## config.mk

```make
export PLATFORM = asap7
export DESIGN_NAME = nibble_serial_adder
export DESIGN_NICKNAME = d
export VERILOG_FILES = /design/src/rtl/nibble_serial_adder.sv
export SDC_FILE = /design/constraint.sdc
export NUM_CORES = 1
export LEC_CHECK = 0
export ABC_AREA = 1
export CAP_MARGIN = 20
export CELL_PAD_IN_SITES_DETAIL_PLACEMENT = 1
export CELL_PAD_IN_SITES_GLOBAL_PLACEMENT = 1
export CORE_MARGIN = 0.5
export CORE_UTILIZATION = 50
export CORNER = TC
export CTS_CLUSTER_DIAMETER = 8
export DETAILED_ROUTE_END_ITERATION = 8
export DONT_BUFFER_PORTS = 1
export PLACE_DENSITY = 0.91
export SLEW_MARGIN = 20
export SYNTH_ARGS = -nofsm -noshare
export SYNTH_HDL_FRONTEND = slang
export SYNTH_SLANG_ARGS = --single-unit
```

## constraint.sdc

```tcl
# times in ps, capacitances in fF
create_clock -name clk -period 348 [get_ports clk]
set_input_delay 69.6 -clock clk [delete_from_list [all_inputs] [get_ports clk]]
set_output_delay 69.6 -clock clk [all_outputs]
set_load 0.5 [all_outputs]
```

## src/rtl/nibble_serial_adder.sv

```systemverilog
// Multi-cycle W-bit adder that sequences an external 4-bit adder one nibble per clock.
// Operands are captured on start; SUM/Cout are presented with a one-cycle done pulse.
module nibble_serial_adder #(
    parameter int NIBBLES = 4
) (
    input  logic                 clk,
    input  logic                 rst,
    input  logic                 start,
    input  logic [4*NIBBLES-1:0] X,
    input  logic [4*NIBBLES-1:0] Y,
    input  logic                 Cin,
    output logic                 busy,
    output logic                 done,
    output logic [4*NIBBLES-1:0] SUM,
    output logic                 Cout,
    output logic [3:0]           add_A,
    output logic [3:0]           add_B,
    output logic                 add_Cin,
    input  logic [3:0]           add_S,
    input  logic                 add_Cout
);
    localparam int W = 4 * NIBBLES;
    localparam logic [3:0] LAST = 4'(NIBBLES - 1);

    typedef enum logic [1:0] {IDLE, RUN, DONE} state_t;

    state_t         state_q, state_d;
    logic [W-1:0]   xr_q, xr_d;
    logic [W-1:0]   yr_q, yr_d;
    logic [W-1:0]   sum_q, sum_d;
    logic           carry_q, carry_d;
    logic           cout_q, cout_d;
    logic [3:0]     idx_q, idx_d;

    always_ff @(posedge clk or posedge rst) begin
        if (rst) begin
            state_q <= IDLE;
            xr_q    <= '0;
            yr_q    <= '0;
            sum_q   <= '0;
            carry_q <= 1'b0;
            cout_q  <= 1'b0;
            idx_q   <= '0;
        end else begin
            state_q <= state_d;
            xr_q    <= xr_d;
            yr_q    <= yr_d;
            sum_q   <= sum_d;
            carry_q <= carry_d;
            cout_q  <= cout_d;
            idx_q   <= idx_d;
        end
    end

    always_comb begin
        state_d = state_q;
        xr_d    = xr_q;
        yr_d    = yr_q;
        sum_d   = sum_q;
        carry_d = carry_q;
        cout_d  = cout_q;
        idx_d   = idx_q;
        case (state_q)
            IDLE: begin
                if (start) begin
                    xr_d    = X;
                    yr_d    = Y;
                    carry_d = Cin;
                    idx_d   = '0;
                    sum_d   = '0;
                    cout_d  = 1'b0;
                    state_d = RUN;
                end
            end
            RUN: begin
                for (int n = 0; n < NIBBLES; n++) begin
                    if (idx_q == 4'(n)) sum_d[4*n +: 4] = add_S;
                end
                carry_d = add_Cout;
                if (idx_q == LAST) begin
                    cout_d  = add_Cout;
                    state_d = DONE;
                end else begin
                    idx_d = idx_q + 4'd1;
                end
            end
            DONE:    state_d = IDLE;
            default: state_d = IDLE;
        endcase
    end

    // Adder operands come from registers only, and are forced to zero outside RUN.
    always_comb begin
        add_A   = 4'd0;
        add_B   = 4'd0;
        add_Cin = 1'b0;
        if (state_q == RUN) begin
            for (int n = 0; n < NIBBLES; n++) begin
                if (idx_q == 4'(n)) begin
                    add_A = xr_q[4*n +: 4];
                    add_B = yr_q[4*n +: 4];
                end
            end
            add_Cin = carry_q;
        end
    end

    assign busy = (state_q != IDLE);
    assign done = (state_q == DONE);
    assign SUM  = sum_q;
    assign Cout = cout_q;
endmodule

```

==> results of run 1 <==
-- cells by family (layout without fill, tap and decap cells) --
kind of cell | count (synthesis) | after routing | share of synthesized area [%]
compound gates | 73 | 73 | 15.2
xor+xnor | 1 | 1 | 0.329
buf+inv | 51 | 79 | 6.81
flops | 56 | 56 | 43.5
other cells | 1 | 56 | 0.0896
simple gates | 146 | 149 | 34.1
-- sequential cells by signal, summed over array words and instances (netlist names) --
name and cells:
xr_q 16, state_q 2, SUM 16, yr_q 16, carry_q 1, Cout 1, idx_q 4
-- path summary, 6_finish.rpt --
check | startpoint | to
setup / recovery | idx_q[2] | add_B[2]
hold / removal | X[5] | xr_q[5]
setup reg to reg | state_q[1] | xr_q[6]
hold reg to reg | carry_q | carry_q
max in group asynchronous | rst | yr_q[9]
min in group asynchronous | rst | SUM[12]
-- through the flow --
step	utilization, %	setup TNS [ps]	hold slack [ps]	instance area (sq um)	std cells
after floorplan	-	0	56.7	51.2	383
after global placement	54.4	0	58.4	52.0	440
after detailed placement	54.4	0	58.6	52.0	440
after CTS	55.9	0	0.830	53.4	456
after global routing	59.5	-56.0	-0.736	56.8	486
final	59.5	-53.8	2.62	56.8	486
-- cells in the mapped netlist (all sizes together) --
master      n
NOR2       62
DFFASRHQN  56
AO21       38
NAND2      37
NOR3       35
INV        33
OAI21      20
BUF        18
AOI21      15
NAND3       6
OR4         4
AND3        2
TIEHI       1
XNOR2       1
-- cell type report --
| cell class | instances | area [sq um] |
|---|---|---|
| tie | 56 | 2.45 |
| inverter | 33 | 1.60 |
| fill | 686 | 38.7 |
| multi-input combinational | 223 | 25.0 |
| clock buffer | 5 | 0.365 |
| sequential | 56 | 21.2 |
| timing repair buffer | 39 | 3.94 |
| clock inverter | 2 | 0.146 |
| tap | 72 | 2.10 |
-- power by group --
group / total, W / leakage [nW] / internal [W] / switching, W
sequential: 0.000383 / 9.27 / 0.000301 / 0.0000821
clock: 0.0000774 / 0.495 / 0.0000174 / 0.0000600
combinational: 0.000648 / 23.6 / 0.000231 / 0.000417
total: 0.00111 / 33.4 / 0.000549 / 0.000560
-- metal layers --
metal	part of all wire, %	track usage [%]
M2	35	21.2
M3	54	20.1
M4	9.0	3.48
M5	2.3	1.94
M6	0	0
M7	0	0
-- what timing repair did --
action / 4_1_cts / 5_1_grt
pin swaps: 2 / 3
cloned: 1 / 2
setup endpoints to repair: 8 / 9
hold buffers: 0 / 20
resized for setup: 0 / 8
setup buffers: 8 / 6
hold endpoints to repair: 0 / 29
==> summary.md, run 1 <==
| Metric | Value |
|---|---|
| DP HPWL | ~650 microns |
| # DRC | 0 |
| Reg2reg setup slack | approximately 35 ps |
| Critical-path top delay cell | DFFASRHQNx1 |
| Clk root buf | BUFx2 |
| Hold crit path type | in -> reg |
| Syn-to-layout area delta | 16.4% |
| Die area | ~120 sq um |
| Setup ws final | -12.8 ps |
| Leading post-synthesis cells by cell area | DFFASRHQNx1 44%, NOR3x1 12%, NOR2x1 11%, AO21x1 6.8%, OAI21x1 4.8% |
| Crit. path cell count | 5 |
| DIE WIDTH | between 10 and 15 microns |
| Tmin final | around 360 ps |
| Port Buffers | 0 |
| Buf+Inv Stages, Crit Path | 1 |
| Clock latency on the worst-skew pair | 60 ps |
| Clk sinks | 56 |
| Clk pin slew, worst setup/hold paths | a little over 50 ps |
| Clock Path Buffers | 2 |
| First-pass GRT wire length | about 1500 microns |
| M2 WL | 348 microns |
| Diode count | 0 |
| Vias after detailed routing | between 3,000 and 4,000 |
| Max Freq | 2770 MHz |
| Yosys top cell by area | DFFASRHQNx1 |
| Synth Cell Area | just under 50 sq um |
| Commonest non-fill, non-tap cell in the layout | NOR2x1 |
| Netlist cell types | 21 |
| Fraction of layout cells with a size suffix above 1 | roughly 17% |
| Initial Util | around half |
| Worst EP arrival | ~290 ps |
| CTS tree | built |
| Power per cell area | 19,500 nW/um^2 |
| CTS H-tree depth | 2 |
| Nets | 455 |
| Leak | 33.4 nW |
| Status | complete, but fails checks |
| Share of Yosys cell area claimed by the top area cell type | 43.5% |
| Initial DRC count | 58 |
| CP delay by family, top | simple AND/OR/NAND/NOR gates |
| Worst setup EP type | output pin |
| Max Slew Vio Count | 0 |
| M3 WL | around 530 microns |
| M4 wire len | 90 microns |
| Slew margin rel. | a little over three fifths |
| Req. time, crit path | 278 ps |
| Worst slack, placed | between 20 and 30 ps |
| Total Routing Usage GR | 9.57% |
| Fin crit share | 104% |
| Wire per inst | about 2.0 microns |
| Clock skew | 6.57 ps |
| Vias in the first global route | 2,924 |
| Final hold violations | 0 |
| CTS buffer count | 5 |
| Commonest non-fill, non-tap cells in the layout | 59 x NOR2x1, 56 x DFFASRHQNx1, 56 x TIEHIx1 |
| Core area | about 96 sq um |
| Synth Register Bits | between 50 and 60 |
| Die Y | between 10 and 15 microns |
| Max-cap viol count | 0 |
| Core Rows | 36 |
| Post-synthesis sequential area ratio | a little over two fifths |
| Largest incremental delay on the critical path | between 80 and 90 ps |
| Final ANT Viol Nets | 0 |
| Tot Pwr | between 0.001 and 0.0015 W |
| CP cell instances | NAND2x2 > BUFx12f > NOR3x1 > NOR2x1 > AOI21x1 |
| Yosys Warn Count | 1 |
| Peak fanout along the critical path | 33 |
| Final wirelength | about 1000 microns |
| Routability cong. | between 0.5 and 0.6 |
| Final setup viols | 6 |
| Reg2Reg Depth | 5 |
| I/O pin cnt | 69 |
| Post-synthesis cell count | roughly 330 |
| Worst hold path cell count | 1 |
| Largest net degree at the start of global routing | between 60 and 70 |
| Total grt overflow | 0 |
| Mean Syn Cell Area | approximately 0.15 sq um |
| Max rail drop VDD | 5.60 mV |
| Via/cell ratio | 6.48 |
| Pre-Repair DR Iteration Count | 4 |
| Slew @ Worst Pin | approximately 120 ps |
| Violated checks | negative setup slack |
| Worst setup SP type | flip-flop |
| Critical path class | reg -> out |
Power figures use the tool's default switching activity.
==> run 2, diff against run 1 <==
CORE_UTILIZATION = 51   (was 50)
PLACE_DENSITY = 0.92   (was 0.91)
SLEW_MARGIN = unset   (was 20)
==> summary.md, run 2 (synthesized netlist as in run 1, its figures left out) <==
| Metric | Value |
|---|---|
| Port Buffers | 0 (unchanged) |
| Reg2Reg Depth | 5 (unchanged) |
| CP cell instances | BUFx3 > INVx4 > NAND2x2 > BUFx6f > NOR3x1 > NOR2x1 > AOI21x1 |
| # DRC | 0 (unchanged) |
| DIE WIDTH | 10.8 microns (-0.90%) |
| Max-cap viol count | 0 (unchanged) |
| Hold crit path type | in -> reg |
| Slew margin rel. | 51.4% (-12 points) |
| Max Slew Vio Count | 0 (unchanged) |
| Largest net degree at the start of global routing | 40 (-39%) |
| CTS buffer count | 5 (unchanged) |
| Status | finished, final reports clean |
| Placed Instances | 445 (+1.1%) |
| Vias after detailed routing | 3,069 (-2.6%) |
| Clk pin slew, worst setup/hold paths | 49 ps (-2 ps) |
| Worst EP arrival | 267 ps (-24 ps) |
| Largest incremental delay on the critical path | 86 ps (+6 ps) |
| Final hold violations | 0 (unchanged) |
| FF+latch area | 21.2 sq um (unchanged) |
| Core Rows | 36 (unchanged) |
| Pre-Repair DR Iteration Count | 2 (-2) |
| Worst setup SP type | flip-flop |
| CTS H-tree depth | 2 (unchanged) |
| Final std cells w/o fill | 470 (-3.3%) |
| RSZ-0062 raised after global routing | no |
| Worst slack, placed | 31.2 ps (+5.93 ps) |
| CTS tree | built |
| Req. time, crit path | 278 ps (about the same) |
| CP delay by family, top | flip-flops |
| Wire per inst | 2.03 microns (-0.75%) |
| Worst hold path cell count | 1 (unchanged) |
| DP HPWL | 677 microns (+3.7%) |
| Total Routing Usage GR | 10.4% (+0.79 points) |
| First-pass GRT wire length | 1500 microns (+1.8%) |
| Final setup viols | 0 (-6) |
| Critical path class | reg -> out |
| Vias in the first global route | 3,012 (+3.0%) |
| Syn-to-layout area delta | 12.5% |
| I/O pin cnt | 69 (unchanged) |
| Clock latency on the worst-skew pair | 60 ps (about the same) |
| Multi-input gate area | 24.5 sq um (-1.9%) |
| Crit. path cell count | 7 (+2) |
| Max Freq | 2970 MHz (+7.2%) |
| Tmin final | 336 ps (-24.4 ps) |
| Commonest non-fill, non-tap cell in the layout | NOR2x1 |
| Worst setup EP type | output pin |
| Commonest non-fill, non-tap cells in the layout | 59 x NOR2x1, 56 x DFFASRHQNx1, 56 x TIEHIx1 |
| Setup TNS | 0 ps (+53.8 ps) |
| Leak | 31.4 nW (-5.7%) |
| Die area | 116 sq um (-1.8%) |
| Power per cell area | 20,100 nW/um^2 (+3.2%) |
| Critical-path top delay cell | DFFASRHQNx1 |
| Fin crit share | 96.7% (-7.0 points) |
| Initial DRC count | 80 (+38%) |
| Die Y | 10.8 microns (-0.90%) |
| Total grt overflow | 0 (unchanged) |
| Via/cell ratio | 6.53 (+0.75%) |
| Initial Util | 51.7% (+0.57 points) |
| Clock Path Buffers | 2 (unchanged) |
| Final wirelength | 956 microns (-4.0%) |
| Fraction of layout cells with a size suffix above 1 | 13.1% (-4.1 points) |
| Setup ws final | 11.6 ps (+24.4 ps) |
| Clock skew | 6.68 ps (+0.115 ps) |
| Routability cong. | 0.541 (about the same) |
| Nets | 439 (-3.5%) |
| Final ANT Viol Nets | 0 (unchanged) |
| Fill cells | 669 (-2.5%) |
| Core area | 94.5 sq um (-1.1%) |
| Clk root buf | BUFx2 |
| Peak fanout along the critical path | 4 (-88%) |
| Clk sinks | 56 (unchanged) |
| Diode count | 0 (unchanged) |
| Max rail drop VDD | 6.12 mV (+9.4%) |
| Buf+Inv Stages, Crit Path | 3 (+2) |
| Slew @ Worst Pin | 156 ps (+37.9 ps) |
## run 2: stage by stage
step	hold WS [ps]	util [%]	power, W	area (sq um)
2_1_floorplan	56.7	-	0.000929	51.2
3_3_place_gp	58.3	55.5	0.000961	52.4
3_5_place_dp	60.8	55.5	0.000975	52.4
4_1_cts	2.76	57.0	0.00108	53.9
5_1_grt	-0.394	58.1	0.00115	54.9
6_report	3.11	58.1	0.00111	54.9
## run 2: final cells by class
type,instances,area share (%)
Clock buffer,6,1.04
Clock inverter,1,0.159
Inverter,33,2.95
Multi-Input combinational cell,223,44.7
Sequential cell,56,38.7
Tap cell,72,3.82
Tie cell,56,4.46
Timing Repair Buffer,23,4.22
## run 2: where the power goes
group          leakage (nW)  switching (W)  internal (W)
Clock                 0.750      0.0000583     0.0000284
Sequential             9.27      0.0000812      0.000301
Combinational          21.4       0.000408      0.000229
Total                  31.4       0.000547      0.000558
## run 2: worst reg2reg max path, stage delays in order, from the launching register on
cell and delay (ps):
DFFASRHQNx1 94, INVx2 33, NAND2x2 38, AOI21x1 70, OAI21x1 23, NAND2x1 17
## run 2: worst paths after layout
kind | end | slack (ps) | from
worst max register to register | SUM[12] | 56 | state_q[0]
worst min register to register | carry_q | 58 | carry_q
worst max-delay path | add_A[1] | 12 | idx_q[0]
worst min-delay path | xr_q[11] | 3 | X[11]
max in group asynchronous | yr_q[3] | 237 | rst
min in group asynchronous | SUM[0] | 17 | rst
## run 2: repair_timing
item                                    CTS  global route
cloned                                    1             2
pin swaps                                 3             3
hold buffers                              0             3
resized for setup                         0             3
setup buffers                             7             5
hold endpoints to repair                  0             3
endpoints found under the setup margin    8             8
## run 2: routing by layer
metal  routed length [microns]  part of all wire, %  GRT usage (%)
M4                          94                  9.8           3.21
M3                         479                   50           21.6
M6                           0                    0              0
M5                          32                  3.3           2.66
M2                         349                   37           23.3
M7                           0                    0              0
==> run 3, diff against run 2 <==
SETUP_SLACK_MARGIN = 50.0   (was unset)
==> summary.md, run 3 (synthesized netlist as in run 1, its figures left out) <==
| Metric | Value |
|---|---|
| Psw | 0.000568 W (+3.7%) |
| Clk pin slew, worst setup/hold paths | 50 ps (about the same) |
| Via/cell ratio | 6.56 (+0.49%) |
| Status | finished, final reports clean |
| Max Slew Vio Count | 0 (unchanged) |
| Final wirelength | 1020 microns (+6.6%) |
| Part of the power in registers | 32.4% (-2.1 points) |
| DP HPWL | 677 microns (unchanged) |
| Total grt overflow | 0 (unchanged) |
| Slew @ Worst Pin | 149 ps (-6.27 ps) |
| Critical-path top delay cell | DFFASRHQNx1 |
| Leak | 33.7 nW (+7.1%) |
| M3 WL | 520 microns (+8.6%) |
| CTS tree | built |
| Largest incremental delay on the critical path | 84 ps (-2 ps) |
| Clock Path Buffers | 2 (unchanged) |
| Req. time, crit path | 278 ps (about the same) |
| Gate power share | 60.0% (+2.4 points) |
| Initial DRC count | 89 (+11%) |
| Tmin final | 334 ps (-2.13 ps) |
| Peak fanout along the critical path | 5 (+1) |
| Wire per inst | 2.11 microns (+3.5%) |
| Total Routing Usage GR | 11.1% (+0.70 points) |
| Clk network pwr share | 7.6% (-0.2 points) |
| Die Y | 10.8 microns (unchanged) |
| Worst setup SP type | flip-flop |
| RSZ-0062 raised after global routing | yes |
| Die area | 116 sq um (unchanged) |
| Largest net degree at the start of global routing | 40 (unchanged) |
| Setup TNS | 0 ps (unchanged) |
| Vias after detailed routing | 3,176 (+3.5%) |
| Max Freq | 2990 MHz (+0.64%) |
| I/O pin cnt | 69 (unchanged) |
| CTS buffer count | 5 (unchanged) |
| Port Buffers | 0 (unchanged) |
| Slew margin rel. | 53.3% (+2.0 points) |
| Switching Fraction | 48.9% (-0.60 points) |
| Clock skew | 7.35 ps (+0.667 ps) |
| Worst EP arrival | 265 ps (-2 ps) |
| Vias in the first global route | 3,127 (+3.8%) |
| Clk sinks | 56 (unchanged) |
| Final setup viols | 0 (unchanged) |
| DIE WIDTH | 10.8 microns (unchanged) |
| M2 WL | 359 microns (+2.9%) |
| First-pass GRT wire length | 1580 microns (+5.1%) |
| Diode count | 0 (unchanged) |
| CTS H-tree depth | 2 (unchanged) |
| Max rail drop VDD | 6.38 mV (+4.2%) |
| Fin crit share | 96.1% (-0.61 points) |
| CP delay by family, top | flip-flops |
| Syn-to-layout area delta | 15.8% |
| Pint | 0.000592 W (+6.3%) |
| Final ANT Viol Nets | 0 (unchanged) |
| DR top layer | M5 |
| Core Rows | 36 (unchanged) |
| Power per cell area | 20,500 nW/um^2 (+2.0%) |
| # DRC | 0 (unchanged) |
| Critical path class | reg -> out |
| Final hold violations | 0 (unchanged) |
| Max-cap viol count | 0 (unchanged) |
| Initial Util | 51.7% (unchanged) |
| Core area | 94.5 sq um (unchanged) |
| Tot Pwr | 0.00116 W (+5.0%) |
| CP cell instances | BUFx6f > INVx5 > NAND2x2 > NOR3x1 > NOR2x1 > AOI21x1 |
| Nets | 453 (+3.2%) |
| Clk root buf | BUFx2 |
| Fraction of layout cells with a size suffix above 1 | 16.5% (+3.4 points) |
| Commonest non-fill, non-tap cells in the layout | 59 x NOR2x1, 56 x DFFASRHQNx1, 56 x TIEHIx1 |
| Clock latency on the worst-skew pair | 60 ps (about the same) |
| Routability cong. | 0.541 (unchanged) |
| Buf+Inv Stages, Crit Path | 2 (-1) |
| Commonest non-fill, non-tap cell in the layout | NOR2x1 |
| Hold crit path type | in -> reg |
| Pre-Repair DR Iteration Count | 3 (+1) |
| Worst setup EP type | output pin |
| M4 wire len | 108 microns (+15%) |
run 3: changes by cell type in the layout (fill, tap and decap cells not counted), sizes merged:
cell and delta:
BUF +14
run 3: final cells by class:
| class | count | area, sq um |
|---|---|---|
| Tap cell | 72 | 2.10 |
| Sequential cell | 56 | 21.2 |
| Inverter | 33 | 1.65 |
| Timing Repair Buffer | 37 | 3.73 |
| Clock inverter | 1 | 0.0875 |
| Tie cell | 56 | 2.45 |
| Clock buffer | 6 | 0.569 |
| Multi-Input combinational cell | 223 | 24.7 |
| Fill cell | 680 | 38.0 |
run 3: timing repair:
item                                    4_1_cts  5_1_grt
endpoints found under the hold margin         0        4
pin swaps                                    18        7
setup buffers                                19        6
endpoints found under the setup margin       17       11
resized for setup                             7        1
hold buffers                                  0        4
cloned                                        3        0
run 3: path summary, 6_finish.rpt:
path	from	endpoint	slack, ps	depth (start not counted)
min in group asynchronous	rst	SUM[3]	17	1
setup reg to reg	idx_q[0]	SUM[7]	58	10
setup / recovery	idx_q[1]	add_A[1]	14	6
max in group asynchronous	rst	yr_q[3]	239	2
hold / removal	X[11]	xr_q[11]	3	1
hold reg to reg	carry_q	carry_q	58	1
run 3: power by group through the flow:
stage	Combinational, W	Sequential [W]	Clock (W)
final	0.000697	0.000376	0.0000878
after global routing	0.000730	0.000381	0.0000932
after CTS	0.000670	0.000378	0.0000880
after detailed placement	0.000578	0.000397	0
after global placement	0.000566	0.000394	0
after floorplan	0.000553	0.000376	0
run 3: through the flow:
stage	utilization, %	hold slack (ps)	instance area [sq um]	instances	setup slack, ps
2_1_floorplan	-	56.7	51.2	383	72.8
3_3_place_gp	55.5	58.3	52.4	445	38.2
3_5_place_dp	55.5	60.8	52.4	445	31.2
4_1_cts	58.8	2.76	55.5	474	17.9
5_1_grt	59.8	-0.0622	56.5	484	5.03
6_report	59.8	2.75	56.5	484	13.7
run 3: routing by layer:
layer | vias to the layer above | global-route usage, %
M6 | 0 | 0
M2 | 1783 | 25.1
M1 | 1168 | -
M5 | 0 | 2.66
M7 | - | 0
M3 | 194 | 23.1
M4 | 31 | 3.21
